[src/rtl/rr_select_arbiter.sv]
// Round-robin arbiter driving an 8:1 word selector; optional packet locking under `PACKET_LOCK_EN`.
// Registered select/grant, 1 cycle req->sel_valid; holds the grant while out_ready=0 and withdraws it if the granted req drops.
module rr_select_arbiter #(
  parameter int NUM_CH = 8
) (
  input  logic                      clk,
  input  logic                      rst_n,
  input  logic [NUM_CH-1:0]         req,
`ifdef PACKET_LOCK_EN
  input  logic [NUM_CH-1:0]         req_last,
`endif
  input  logic                      out_ready,
  output logic [$clog2(NUM_CH)-1:0] select,
  output logic [NUM_CH-1:0]         grant,
  output logic                      sel_valid
);

  localparam int SEL_W = $clog2(NUM_CH);

  typedef enum logic {S_IDLE = 1'b0, S_GRANT = 1'b1} state_t;

  state_t            r_state;
  logic [SEL_W-1:0]  r_ptr;
  logic [SEL_W-1:0]  r_select;
  logic [NUM_CH-1:0] r_grant;
  logic              r_sel_valid;

  logic              w_any;
  logic              w_rotate;
  logic [SEL_W-1:0]  w_pick_idle;
  logic [SEL_W-1:0]  w_pick_xfer;

  // First requester after base, wrapping; base itself is checked last.
  function automatic logic [SEL_W-1:0] f_pick(input logic [SEL_W-1:0] base,
                                               input logic [NUM_CH-1:0] r);
    logic [SEL_W-1:0] idx;
    f_pick = base;
    for (int k = NUM_CH; k >= 1; k--) begin
      idx = base + SEL_W'(k);
      if (r[idx]) f_pick = idx;
    end
  endfunction

  assign w_any       = |req;
  assign w_pick_idle = f_pick(r_ptr, req);
  assign w_pick_xfer = f_pick(r_select, req);

`ifdef PACKET_LOCK_EN
  assign w_rotate = req_last[r_select];
`else
  assign w_rotate = 1'b1;
`endif

  always_ff @(posedge clk) begin
    if (!rst_n) begin
      r_state     <= S_IDLE;
      r_sel_valid <= 1'b0;
      r_grant     <= '0;
      r_select    <= '0;
      r_ptr       <= '1;
    end else begin
      case (r_state)
        S_IDLE: begin
          if (w_any) begin
            r_state     <= S_GRANT;
            r_sel_valid <= 1'b1;
            r_select    <= w_pick_idle;
            r_grant     <= {{(NUM_CH-1){1'b0}}, 1'b1} << w_pick_idle;
          end
        end
        S_GRANT: begin
          if (out_ready) begin
            // A locked packet keeps its grant until the last word transfers.
            if (w_rotate) begin
              r_ptr <= r_select;
              if (w_any) begin
                r_select <= w_pick_xfer;
                r_grant  <= {{(NUM_CH-1){1'b0}}, 1'b1} << w_pick_xfer;
              end else begin
                r_state     <= S_IDLE;
                r_sel_valid <= 1'b0;
                r_grant     <= '0;
              end
            end
          end else if (!req[r_select]) begin
            r_state     <= S_IDLE;
            r_sel_valid <= 1'b0;
            r_grant     <= '0;
          end
        end
        default: begin
          r_state     <= S_IDLE;
          r_sel_valid <= 1'b0;
          r_grant     <= '0;
        end
      endcase
    end
  end

  assign select    = r_select;
  assign grant     = r_grant;
  assign sel_valid = r_sel_valid;

endmodule
[config.mk]
export PLATFORM = ihp-sg13g2
export DESIGN_NAME = rr_select_arbiter
export DESIGN_NICKNAME = d
export VERILOG_FILES = /design/src/rtl/rr_select_arbiter.sv
export SDC_FILE = /design/constraint.sdc
export NUM_CORES = 1
export LEC_CHECK = 0
export BUFFER_PORTS_ARGS = -buffer_cell sg13g2_buf_4
export CORE_UTILIZATION = 35
export DETAILED_ROUTE_END_ITERATION = 7
export HOLD_SLACK_MARGIN = 0.15
export SLEW_MARGIN = 10
export SYNTH_ARGS = -nofsm -noshare
export SYNTH_HDL_FRONTEND = slang
export SYNTH_SLANG_ARGS = --single-unit
[constraint.sdc]
create_clock -name clk -period 3.7 [get_ports clk]
set_input_delay 0.185 -clock clk [delete_from_list [all_inputs] [get_ports clk]]
set_output_delay 0.185 -clock clk [all_outputs]
set_load 0.01 [all_outputs]
# Word-level counts from Yosys, hierarchy flattened
# Cells that the tools add are included.
# totals
register_bits	16
latchBits	0
ramBits	0
rom_bits	0
input_bits	11
out_inout_bits	12
wordCells	109
memories	0
# op_classes
add_sub_neg	14
multipliers	0
n_div	0
n_lt_le_gt_ge	15
eq_ne	5
shift	2
n_mux	62
bitwise	1
reduce_logical	5
# op_table
operator	n
< comparator 3 x 4 -> 1 bit (second input constant)	15
2-to-1 mux 3 bit	17
binary-select mux 1 bit (select 3 bit)	15
2-to-1 mux 8 bit	4
adder 3 bit (second input constant)	8
2-to-1 mux 1 bit	22
one-hot mux 8 bit (2 select lines)	1
<< shifter 1 x 3 -> 8 bit (first input constant)	2
adder 3 x 2 -> 3 bit (second input constant)	4
OR reduction 8 bit	1
adder 3 x 1 -> 3 bit (second input constant)	2
!= test 3 bit (second input constant)	2
one-hot mux 3 bit (2 select lines)	1
AND reduction 3 bit	2
!= test 2 bit (second input constant)	2
one-hot mux 1 bit (2 select lines)	2
AND reduction 2 bit	2
!= test 2 x 1 -> 1 bit (second input constant)	1
NOT 1 bit	1

# Depth between registers and ports, before layout
# Gate-level depths: netlist (run 1).
# depth
word_depth	14
ltp_mapped	13
ltp_nobuf	9

# Least setup slack after synthesis (run 1)
# OpenSTA, ideal clock, no wires.
# synth_path
path_type	register to register
start	reg r_select[0], in the netlist select[0]
end	reg r_select[1], in the netlist select[1]
setup_time_ps	138
t_arrival_ps	1494
required_ps	3562
setup_slack_ps	2067
stages_incl_launch_ff	11
path_buffers	1
synth_period_minus_slack_ps	1633
cell_sequence	dfrbpq_1 buf_16 mux4_1 and2_1 a221oi_1 and4_1 nor4_1 a22oi_1 xnor2_1 nand2_1 a221oi_1
# synth_between
elab_chain_len	13
word_cells_on_any_way	31
classes_between	add/sub (7); mux (24)
# synth_lines
item	line	text
from (decl)	24	logic [SEL_W-1:0] r_select;
from (signal assigned)	67	r_select <= w_pick_idle;
from (signal assigned)	77	r_select <= w_pick_xfer;
adder 3 bit	39	idx = base + SEL_W'(k);
binary-select mux 1 bit (select 3 bit)	40	if (r[idx]) f_pick = idx;
2-to-1 mux 1 bit (implied by the code)	40	
2-to-1 mux 3 bit (6 in series)	40	
2-to-1 mux 3 bit (*)	40	
2-to-1 mux 3 bit (*)	76	if (w_any) begin
2-to-1 mux 3 bit (*)	72	if (out_ready) begin
one-hot mux 3 bit (2 select lines) (*)	62	case (r_state)
# Mark *: on every way between the ends. The rest lies on a longest branch, timed or not. The select of a mux whose other input is x is not followed.
# A chain may end at the register's enable or synchronous reset.

# Worst setup path in the final report (run 1)
# layout_path
start	reg r_select[0], in the netlist select[0]
end	reg r_grant[6], in the netlist grant[6]
# layout_between
elab_chain_len	14
word_cells_on_any_way	36
classes_between	add/sub (7); eq/ne (1); shift (1); mux (26); reduce/logical (1)
# layout_lines
item	line	text
adder 3 bit	39	
binary-select mux 1 bit (select 3 bit)	40	
2-to-1 mux 1 bit (implied by the code)	40	
2-to-1 mux 3 bit (7 in series)	40	
<< shifter 1 x 3 -> 8 bit	78	r_grant <= {{(NUM_CH-1){1'b0}}, 1'b1} << w_pick_xfer;
2-to-1 mux 8 bit	76	
2-to-1 mux 8 bit	72	
one-hot mux 8 bit (2 select lines)	62	
to (signal assigned)	68	r_grant <= {{(NUM_CH-1){1'b0}}, 1'b1} << w_pick_idle;
to (signal assigned)	78	
to (decl)	25	logic [NUM_CH-1:0] r_grant;
# Parallel ways exist; a longest one is shown, timed or not. The select of a mux whose other input is x is not followed.

==> results of run 1 <==
-- worst min path at each step --
stage	cells past startpoint	slack (ns)	end	from
2_1_floorplan	2	0.32	sel_valid	sel_valid
3_3_place_gp	2	0.32	sel_valid	sel_valid
3_5_place_dp	2	0.32	sel_valid	sel_valid
4_1_cts	3	0.18	grant[1]	rst_n
5_1_grt	3	0.18	grant[1]	rst_n
6_report	3	0.18	grant[1]	rst_n
-- area by class of cell --
| cell class | instances | area [sq um] |
|---|---|---|
| sequential | 16 | 784 |
| multi-input combinational | 243 | 2950 |
| tie | 16 | 116 |
| fill | 752 | 6880 |
| timing repair buffer | 58 | 581 |
| inverter | 18 | 98.0 |
| clock buffer | 5 | 72.6 |
-- state kept, by name, indices dropped and copies added, names as in the netlist --
signal	flops
grant	8
r_ptr	3
r_state	1
sel_valid	1
select	3
-- through the flow --
stage	cell area (sq um)	util [%]	total power, mW	setup WS, ns
6_report	4600	40.1	0.777	1.48
5_1_grt	4600	40.1	0.832	1.31
4_1_cts	4600	40.1	0.779	1.48
3_5_place_dp	4530	39.5	0.687	1.51
3_3_place_gp	4530	39.5	0.682	1.55
2_1_floorplan	4270	-	0.596	2.07
-- layer usage --
layer,GRT usage [%],vias up,routed length (microns)
Metal1,-,1214,-
Metal2,16.0,1096,4830
Metal3,8.08,69,3480
Metal4,0.198,0,372
Metal5,0,-,0
-- logic make-up after synthesis --
| logic type | count (synthesis) | synth area share (%) |
|---|---|---|
| mux | 36 | 24.3 |
| simple gates | 120 | 25.5 |
| buf+inv | 47 | 10.1 |
| other cells | 1 | 0.174 |
| xor+xnor | 7 | 2.44 |
| flops | 16 | 18.8 |
| compound gates | 80 | 18.7 |
-- layout by cell type, fill, tap and decap left out, drive strengths merged --
cell type | netlist | layout
a21o | 3 | 3
a21oi | 24 | 24
a221oi | 5 | 5
a22oi | 7 | 7
and2 | 8 | 8
and3 | 1 | 1
and4 | 2 | 2
buf | 29 | 63
dfrbpq | 16 | 16
inv | 18 | 18
mux2 | 18 | 18
mux4 | 18 | 18
nand2 | 29 | 29
nand2b | 5 | 5
nand3 | 14 | 14
nand3b | 9 | 9
nor2 | 25 | 25
nor2b | 8 | 8
nor3 | 7 | 7
nor4 | 5 | 5
o21ai | 41 | 41
or2 | 3 | 3
or3 | 4 | 4
tiehi | 1 | 16
xnor2 | 6 | 6
xor2 | 1 | 1
-- power breakdown --
group	total (mW)	internal (mW)	switching, mW
Clock	0.0898	0.0495	0.0400
Sequential	0.275	0.263	0.0122
Combinational	0.412	0.196	0.216
Total	0.777	0.508	0.269
-- critical path, cell delays in order (launching register included) --
cell and delay [ns]:
dfrbpq_1 0.18, buf_1 0.16, buf_1 0.32, mux4_1 0.31, and2_1 0.08, a221oi_1 0.17
a22oi_1 0.13, or3_1 0.15, a22oi_1 0.09, xnor2_1 0.26, nand2_1 0.13, o21ai_1 0.11
==> flow_metrics.tcl, run 1 <==
set metrics [dict create \
    status "completed" \
    grt_pass1_vias 2333 \
    critPathLaunch "select[0]" \
    cp-endpoint "grant[6]" \
    stdcell_count 356 \
    required_ns 3.75 \
    n_antenna_cell 0 \
    clock_path_buffers 2 \
    reg2regPathDepth 11 \
    period_minus_slack_ns 2.22 \
    grt_start_max_net_pins 9 \
    synth_common_cells "41 x o21ai_1, 29 x nand2_1, 25 x nor2_1" \
    hold_violations 0 \
    cp_data_arrival_time_ns 2.27 \
    worstSetupPathType "reg -> reg" \
    tns_ns 0 \
    fp.dieW_microns 144 \
    wl_microns 8680 \
    num-nets-final 369 \
    max_cap_viol_count 0 \
    synth.largest_area_cell "dfrbpq_1" \
    r2r_slack_ns 1.48 \
    cts_made_buffers 5 \
    first_pass_iters 4 \
    hold_buffers 0 \
    dominantRegCellSynth "dfrbpq_1" \
    chipHeight_microns 144 \
    grt-ovfl-total 0 \
    cts.sinks 16 \
    htreeDepth 2 \
    gp_congestion 0.456 \
    clkTransAtPathRegs_ns 0.04 \
    max_slew_margin_pct 86.9 \
    finalSetupViolations 0 \
    cts_tree "done" \
    cp-end-kind "flop" \
    cts_root_buffer "buf_4" \
    vias 2379 \
    max_slew.worst_pin.slew_ns 0.328 \
    post-cts-setup-buffers 0 \
    synth_seq_cells 16 \
    taps 0 \
    via_per_inst 6.68 \
    cts_resized 0 \
    hpwl_microns 6910 \
    cellPowerDensity_nw_per_um2 169 \
    yosysMostFrequentCell "o21ai_1" \
    ys_types 30 \
    yosysTopAreaCellShare_pct 18.8 \
    clk_latency_ns 0.18 \
    syn_area_sq_um 4160 \
    route.detailed.drc 0 \
    grt_pass1_wl_microns 14500 \
    io_buffers 22 \
    hp-class "in -> reg" \
    rows 28 \
    antenna_left 0 \
    r2r_start "select[0]" \
    syn_avg_cell_area_sq_um 13.6 \
    hold_ws_ns 0.182 \
    postSynthCellCount 307 \
    coreArea_sq_um 11500 \
    antenna_found_initial 0 \
    synth_area_leaders "dfrbpq_1 19%, mux4_1 16%, o21ai_1 8.9%" \
    power.leakage_nw 449 \
    period_share_pct 60.0 \
    drv_fanout 0 \
    crit_fanout 8 \
    start_util_pct 36.3 \
    yosysWarnings 1 \
    finalClockSkew_ns 0.00486 \
    startpoint_type "flop" \
    slew_violations 0 \
    dp.cells 351 \
    ys_seq_area_share_pct 18.8 \
    drive_above_1_share_pct 7.58 \
    drt-initial-drc-count 195 \
    ir_worst_vdd_v 0.00109 \
    io_pins 23 \
    wl_per_cell_microns 24.4 \
    rsz0062_at_grt "no" \
    area_growth_pct 10.6 \
    die-area_sq_um 20800 \
    grt_usage_pct 5.80 \
    r2r-end "grant[6]" \
    clock.fmax_ghz 0.451 \
]
Power figures use the tool's default switching activity.
==> inputs of run 2 (changes only) <==
==> constraint.sdc (replaced) <==
create_clock -name clk -period 1.85 [get_ports clk]
set_input_delay 0.0925 -clock clk [delete_from_list [all_inputs] [get_ports clk]]
set_output_delay 0.0925 -clock clk [all_outputs]
set_load 0.01 [all_outputs]
==> run 2 against run 1 <==
Register-to-register slack got worse by 1.4 ns. Design area increased by 8.6%. Worst setup slack got worse by 1.4 ns. Clock-buffer cell count unchanged. Die area unchanged. Global-route usage increased by 0.19 points. Final cell count increased by 7.9%. Fmax increased by 26%. Routed wire length increased by 5.6%. Critical path type unchanged. Critical endpoint is now grant[3].
==> flow_metrics.tcl, run 2 (synthesis results as in run 1) <==
set metrics [dict create \
    grt-ovfl-total 0 \
    cts_root_buffer "buf_4" \
    hp-class "in -> reg" \
    io_buffers 22 \
    switchingPower_uw 569 \
    coreArea_sq_um 11500 \
    slew_violations 0 \
    startpoint_type "flop" \
    layout_common_cells "43 x buf_1, 41 x o21ai_1, 33 x buf_4, 28 x nand2_1, 24 x nor2_1" \
    pwr-share-clk_pct 10.5 \
    largest_reg_flops 8 \
    clock_path_buffers 2 \
    power_frac_seq_pct 33.6 \
    p_int_mw 1.10 \
    cellPowerDensity_nw_per_um2 335 \
    io_pins 23 \
    finalClockSkew_ns 0.000842 \
    antenna_found_initial 0 \
    max_cap_viol_count 0 \
    gp_congestion 0.474 \
    num-nets-final 397 \
    wl_microns 9170 \
    clk_latency_ns 0.18 \
    antenna_left 0 \
    hpwl_microns 7320 \
    comb_power_share_pct 55.9 \
    cp_data_arrival_time_ns 1.82 \
    cts_made_buffers 5 \
    drive_above_1_share_pct 15.1 \
    power.leakage_nw 430 \
    max_slew.worst_pin.slew_ns 0.286 \
    ir_worst_vdd_v 0.00446 \
    hold_violations 0 \
    grt_usage_pct 5.99 \
    finalSetupViolations 0 \
    n_antenna_cell 0 \
    wl_per_cell_microns 23.9 \
    htreeDepth 2 \
    rsz0062_at_grt "yes" \
    worstSetupPathType "reg -> reg" \
    period_minus_slack_ns 1.76 \
    required_ns 1.91 \
    route.detailed.drc 0 \
    routed-wl-metal4_microns 410 \
    status "completed" \
    taps 0 \
    period_share_pct 95.3 \
    die-area_sq_um 20800 \
    fin_ws_ns 0.0874 \
    drt-initial-drc-count 262 \
    grt_pass1_wl_microns 14900 \
    drv_fanout 0 \
    cts.sinks 16 \
    clock.fmax_ghz 0.567 \
    clkTransAtPathRegs_ns 0.03 \
    grt_pass1_vias 2392 \
    p_sw_share_pct 34.0 \
    routed-wl-metal3_microns 3790 \
    final_area_sq_um 5000 \
    hold_ws_ns 0.200 \
    fp.dieW_microns 144 \
    via_per_inst 6.41 \
    first_pass_iters 4 \
    rows 28 \
    final_common_cell "buf_1" \
    wl_metal2_microns 4960 \
    dpl_cell_area_sq_um 4780 \
    area_growth_pct 20.1 \
    crit_fanout 7 \
    start_util_pct 36.3 \
    preCtsSetupSlack_ns 0.0408 \
    cp-end-kind "flop" \
    chipHeight_microns 144 \
    total_power_mw 1.67 \
    max_slew_margin_pct 88.6 \
    grt_start_max_net_pins 9 \
    vias 2460 \
    cts_tree "done" \
]
-- run 2: cell type report --
type | count | area [sq um]
fill | 721 | 6480
multi-input combinational | 243 | 2990
timing repair buffer | 86 | 934
sequential | 16 | 789
tie | 16 | 116
inverter | 18 | 98.0
clock buffer | 5 | 72.6
-- run 2: final timing paths --
| path | from | endpoint | slack, ns | cells past startpoint |
|---|---|---|---|---|
| setup / recovery | select[0] | grant[3] | 0.09 | 11 |
| hold / removal | out_ready | r_ptr[1] | 0.20 | 4 |
| setup reg to reg | select[0] | grant[3] | 0.09 | 11 |
| hold reg to reg | grant[1] | grant[1] | 0.33 | 2 |
-- run 2: repair_timing --
item	4_1_cts	5_1_grt
setup buffers	0	6
endpoints found under the hold margin	1	0
hold buffers	1	0
resized for setup	1	20
setup endpoints to repair	3	10
pin swaps	2	8
-- run 2: stage by stage --
stage	std cells	utilization [%]	setup TNS (ns)
2_1_floorplan	322	-	0
3_3_place_gp	372	41.7	0
3_5_place_dp	372	41.7	0
4_1_cts	378	42.4	0
5_1_grt	384	43.5	-0.215
6_report	384	43.5	0
-- run 2: worst max-delay path, cell delays in order (launching register included) --
cell	delay [ns]
dfrbpq_2	0.24
mux4_1	0.25
and2_1	0.08
a221oi_1	0.09
buf_2	0.13
buf_1	0.09
o21ai_1	0.08
a21oi_1	0.16
xnor2_1	0.16
nand3b_1	0.16
nand3b_1	0.14
nand3_1	0.07
-- run 2: layer usage --
metal   vias up  share of wire (%)  GRT usage, %
Metal5        -                  0             0
Metal2     1125                 54          16.2
Metal4        0                4.5             0
Metal1     1271                  -             -
Metal3       64                 41          8.72
-- run 2: power by group through the flow --
| stage | Clock [mW] | Sequential (mW) | Combinational [mW] |
|---|---|---|---|
| floorplan | 0 | 0.558 | 0.633 |
| global route | 0.197 | 0.568 | 1.02 |
| global placement | 0 | 0.563 | 0.871 |
| finish | 0.176 | 0.562 | 0.935 |
| CTS | 0.183 | 0.560 | 0.889 |
| detailed placement | 0 | 0.564 | 0.882 |
==> inputs of run 3 (changes only) <==
--- a/config.mk
+++ b/config.mk
@@ -6,9 +6,12 @@
 export NUM_CORES = 1
 export LEC_CHECK = 0
 export BUFFER_PORTS_ARGS = -buffer_cell sg13g2_buf_4
+export CELL_PAD_IN_SITES_DETAIL_PLACEMENT = 1
+export CELL_PAD_IN_SITES_GLOBAL_PLACEMENT = 2
 export CORE_UTILIZATION = 35
 export DETAILED_ROUTE_END_ITERATION = 7
 export HOLD_SLACK_MARGIN = 0.15
+export PLACE_DENSITY_LB_ADDON = 0.1
 export SLEW_MARGIN = 10
 export SYNTH_ARGS = -nofsm -noshare
 export SYNTH_HDL_FRONTEND = slang
==> run 3 against run 2 <==
Design area rose by 0.80%. Final cell count increased by 2.1%. Die area did not move. Routed wire length increased by 12%. Clock power barely moved. Sequential share of layout area decreased by 0.053 points. First-iteration DRC count down 38%. Critical path type unchanged. Hold slack better by 0.011 ns.
==> flow_metrics.tcl, run 3 (synthesis results as in run 1) <==
set metrics [dict create \
    grt_usage_pct 6.71 \
    clock_path_buffers 2 \
    critPathMaxStageDelay_ns 0.24 \
    fp.dieW_microns 144 \
    cts_root_buffer "buf_4" \
    finalSetupViolations 0 \
    cpMostUsedCell "xnor2_1" \
    startpoint_type "flop" \
    clk_latency_ns 0.18 \
    rsz0062_at_grt "yes" \
    htreeDepth 2 \
    io_buffers 22 \
    antenna_found_initial 0 \
    drv_fanout 0 \
    path_buf_inv 2 \
    cp_slowest_cell "dfrbpq_2" \
    hp-class "in -> reg" \
    first_pass_iters 4 \
    grt_pass1_vias 2684 \
    fin_ws_ns 0.105 \
    final_common_cell "buf_1" \
    largest_reg_flops 8 \
    crit_fanout 8 \
    cp_data_arrival_time_ns 1.78 \
    preCtsSetupSlack_ns -0.0120 \
    grt-ovfl-total 0 \
    grt_pass1_wl_microns 16700 \
    grt_start_max_net_pins 9 \
    io_pins 23 \
    clock.fmax_ghz 0.573 \
    crit_family "simple AND/OR/NAND/NOR gates" \
    worstSetupPathType "reg -> reg" \
    required_ns 1.88 \
    hpwl_microns 8270 \
    cp_cell_sequence "buf_8, and2_1, xnor2_1, mux2_1, and4_1, nor4_1, a22oi_1, xnor2_1, buf_4, nand2_1, a221oi_1" \
    hold_violations 0 \
    n_antenna_cell 0 \
    gp_congestion 0.480 \
    drive_above_1_share_pct 15.3 \
    taps 0 \
    cts_made_buffers 5 \
    wl_per_cell_microns 26.2 \
    die-area_sq_um 20800 \
    via_per_inst 6.32 \
    cp-end-kind "flop" \
    finalClockSkew_ns 0.00315 \
    status "completed" \
    rows 28 \
    critPathLaunch "select[0]" \
    cts_tree "done" \
    hold_start "out_ready" \
    vias 2479 \
    r2r_start "select[0]" \
    max_slew_margin_pct 90.1 \
    antenna_left 0 \
    period_share_pct 94.3 \
    ir_worst_vdd_v 0.00440 \
    start_util_pct 36.3 \
    wl_microns 10300 \
    power.leakage_nw 387 \
    layout_common_cells "50 x buf_1, 41 x o21ai_1, 31 x buf_4, 29 x nand2_1, 24 x nor2_1" \
    num-nets-final 405 \
    max_slew.worst_pin.slew_ns 0.247 \
    cts.sinks 16 \
    clkTransAtPathRegs_ns 0.04 \
    max_cap_viol_count 0 \
    area_growth_pct 21.1 \
    route.detailed.drc 0 \
    drt-initial-drc-count 162 \
    cellPowerDensity_nw_per_um2 340 \
    chipHeight_microns 144 \
    coreArea_sq_um 11500 \
    slew_violations 0 \
    period_minus_slack_ns 1.74 \
    hold_ws_ns 0.211 \
]
## run 3: cell types whose count changed in the layout (fill, tap and decap cells not counted), moves of 2 or more
cell	previous run	this run
buf_2	9	12
buf_4	33	31
buf_1	43	50
dfrbpq_2	3	5
dfrbpq_1	13	11
## run 3: final cells by class
cell class / instances / area [sq um]
Clock buffer: 5 / 72.6
Sequential cell: 16 / 793
Timing Repair Buffer: 94 / 983
Fill cell: 879 / 6440
Multi-Input combinational cell: 243 / 2980
Tie cell: 16 / 116
Inverter: 18 / 98.0
## run 3: worst reg2reg max path, stage by stage, from the launching register on
cell      delay, ns
dfrbpq_2       0.24
buf_8          0.12
and2_1         0.11
xnor2_1        0.11
mux2_1         0.20
and4_1         0.10
nor4_1         0.16
a22oi_1        0.10
xnor2_1        0.09
buf_4          0.13
nand2_1        0.06
a221oi_1       0.16
## run 3: metrics by stage
step | power [mW] | TNS, ns | std cells | util (%) | instance area, sq um
2_1_floorplan | 1.19 | 0 | 322 | - | 4270
3_3_place_gp | 1.44 | -0.0253 | 380 | 41.7 | 4790
3_5_place_dp | 1.45 | -0.0120 | 380 | 41.7 | 4790
4_1_cts | 1.66 | 0 | 387 | 42.7 | 4910
5_1_grt | 1.83 | -0.0558 | 392 | 43.9 | 5040
6_report | 1.71 | 0 | 392 | 43.9 | 5040
## run 3: worst paths after layout
check / endpoint / slack, ns / depth (start not counted)
max reg2reg: select[1] / 0.11 / 11
max: select[1] / 0.11 / 11
min reg2reg: grant[7] / 0.34 / 2
min: r_ptr[1] / 0.21 / 4
## run 3: power breakdown
part           total (mW)  switching, mW  internal (mW)
Sequential          0.569         0.0386          0.530
Combinational       0.964          0.473          0.492
Clock               0.179         0.0798         0.0989
Total                1.71          0.591           1.12
## run 3: repair_timing
item | in CTS | in global routing
setup buffers | 1 | 5
endpoints found under the setup margin | 4 | 10
hold buffers | 1 | 0
hold endpoints to repair | 4 | 0
gates cloned | 0 | 0
resized for setup | 2 | 23
pin swaps | 1 | 7
## run 3: routing by layer
layer   vias up  part of all wire [%]  wire (microns)  GRT usage [%]
Metal1     1292                     -               -              -
Metal2     1157                    55            5670           17.1
Metal3       30                    43            4420           10.4
Metal4        0                   1.7             175          0.132
Metal5        -                     0               0              0
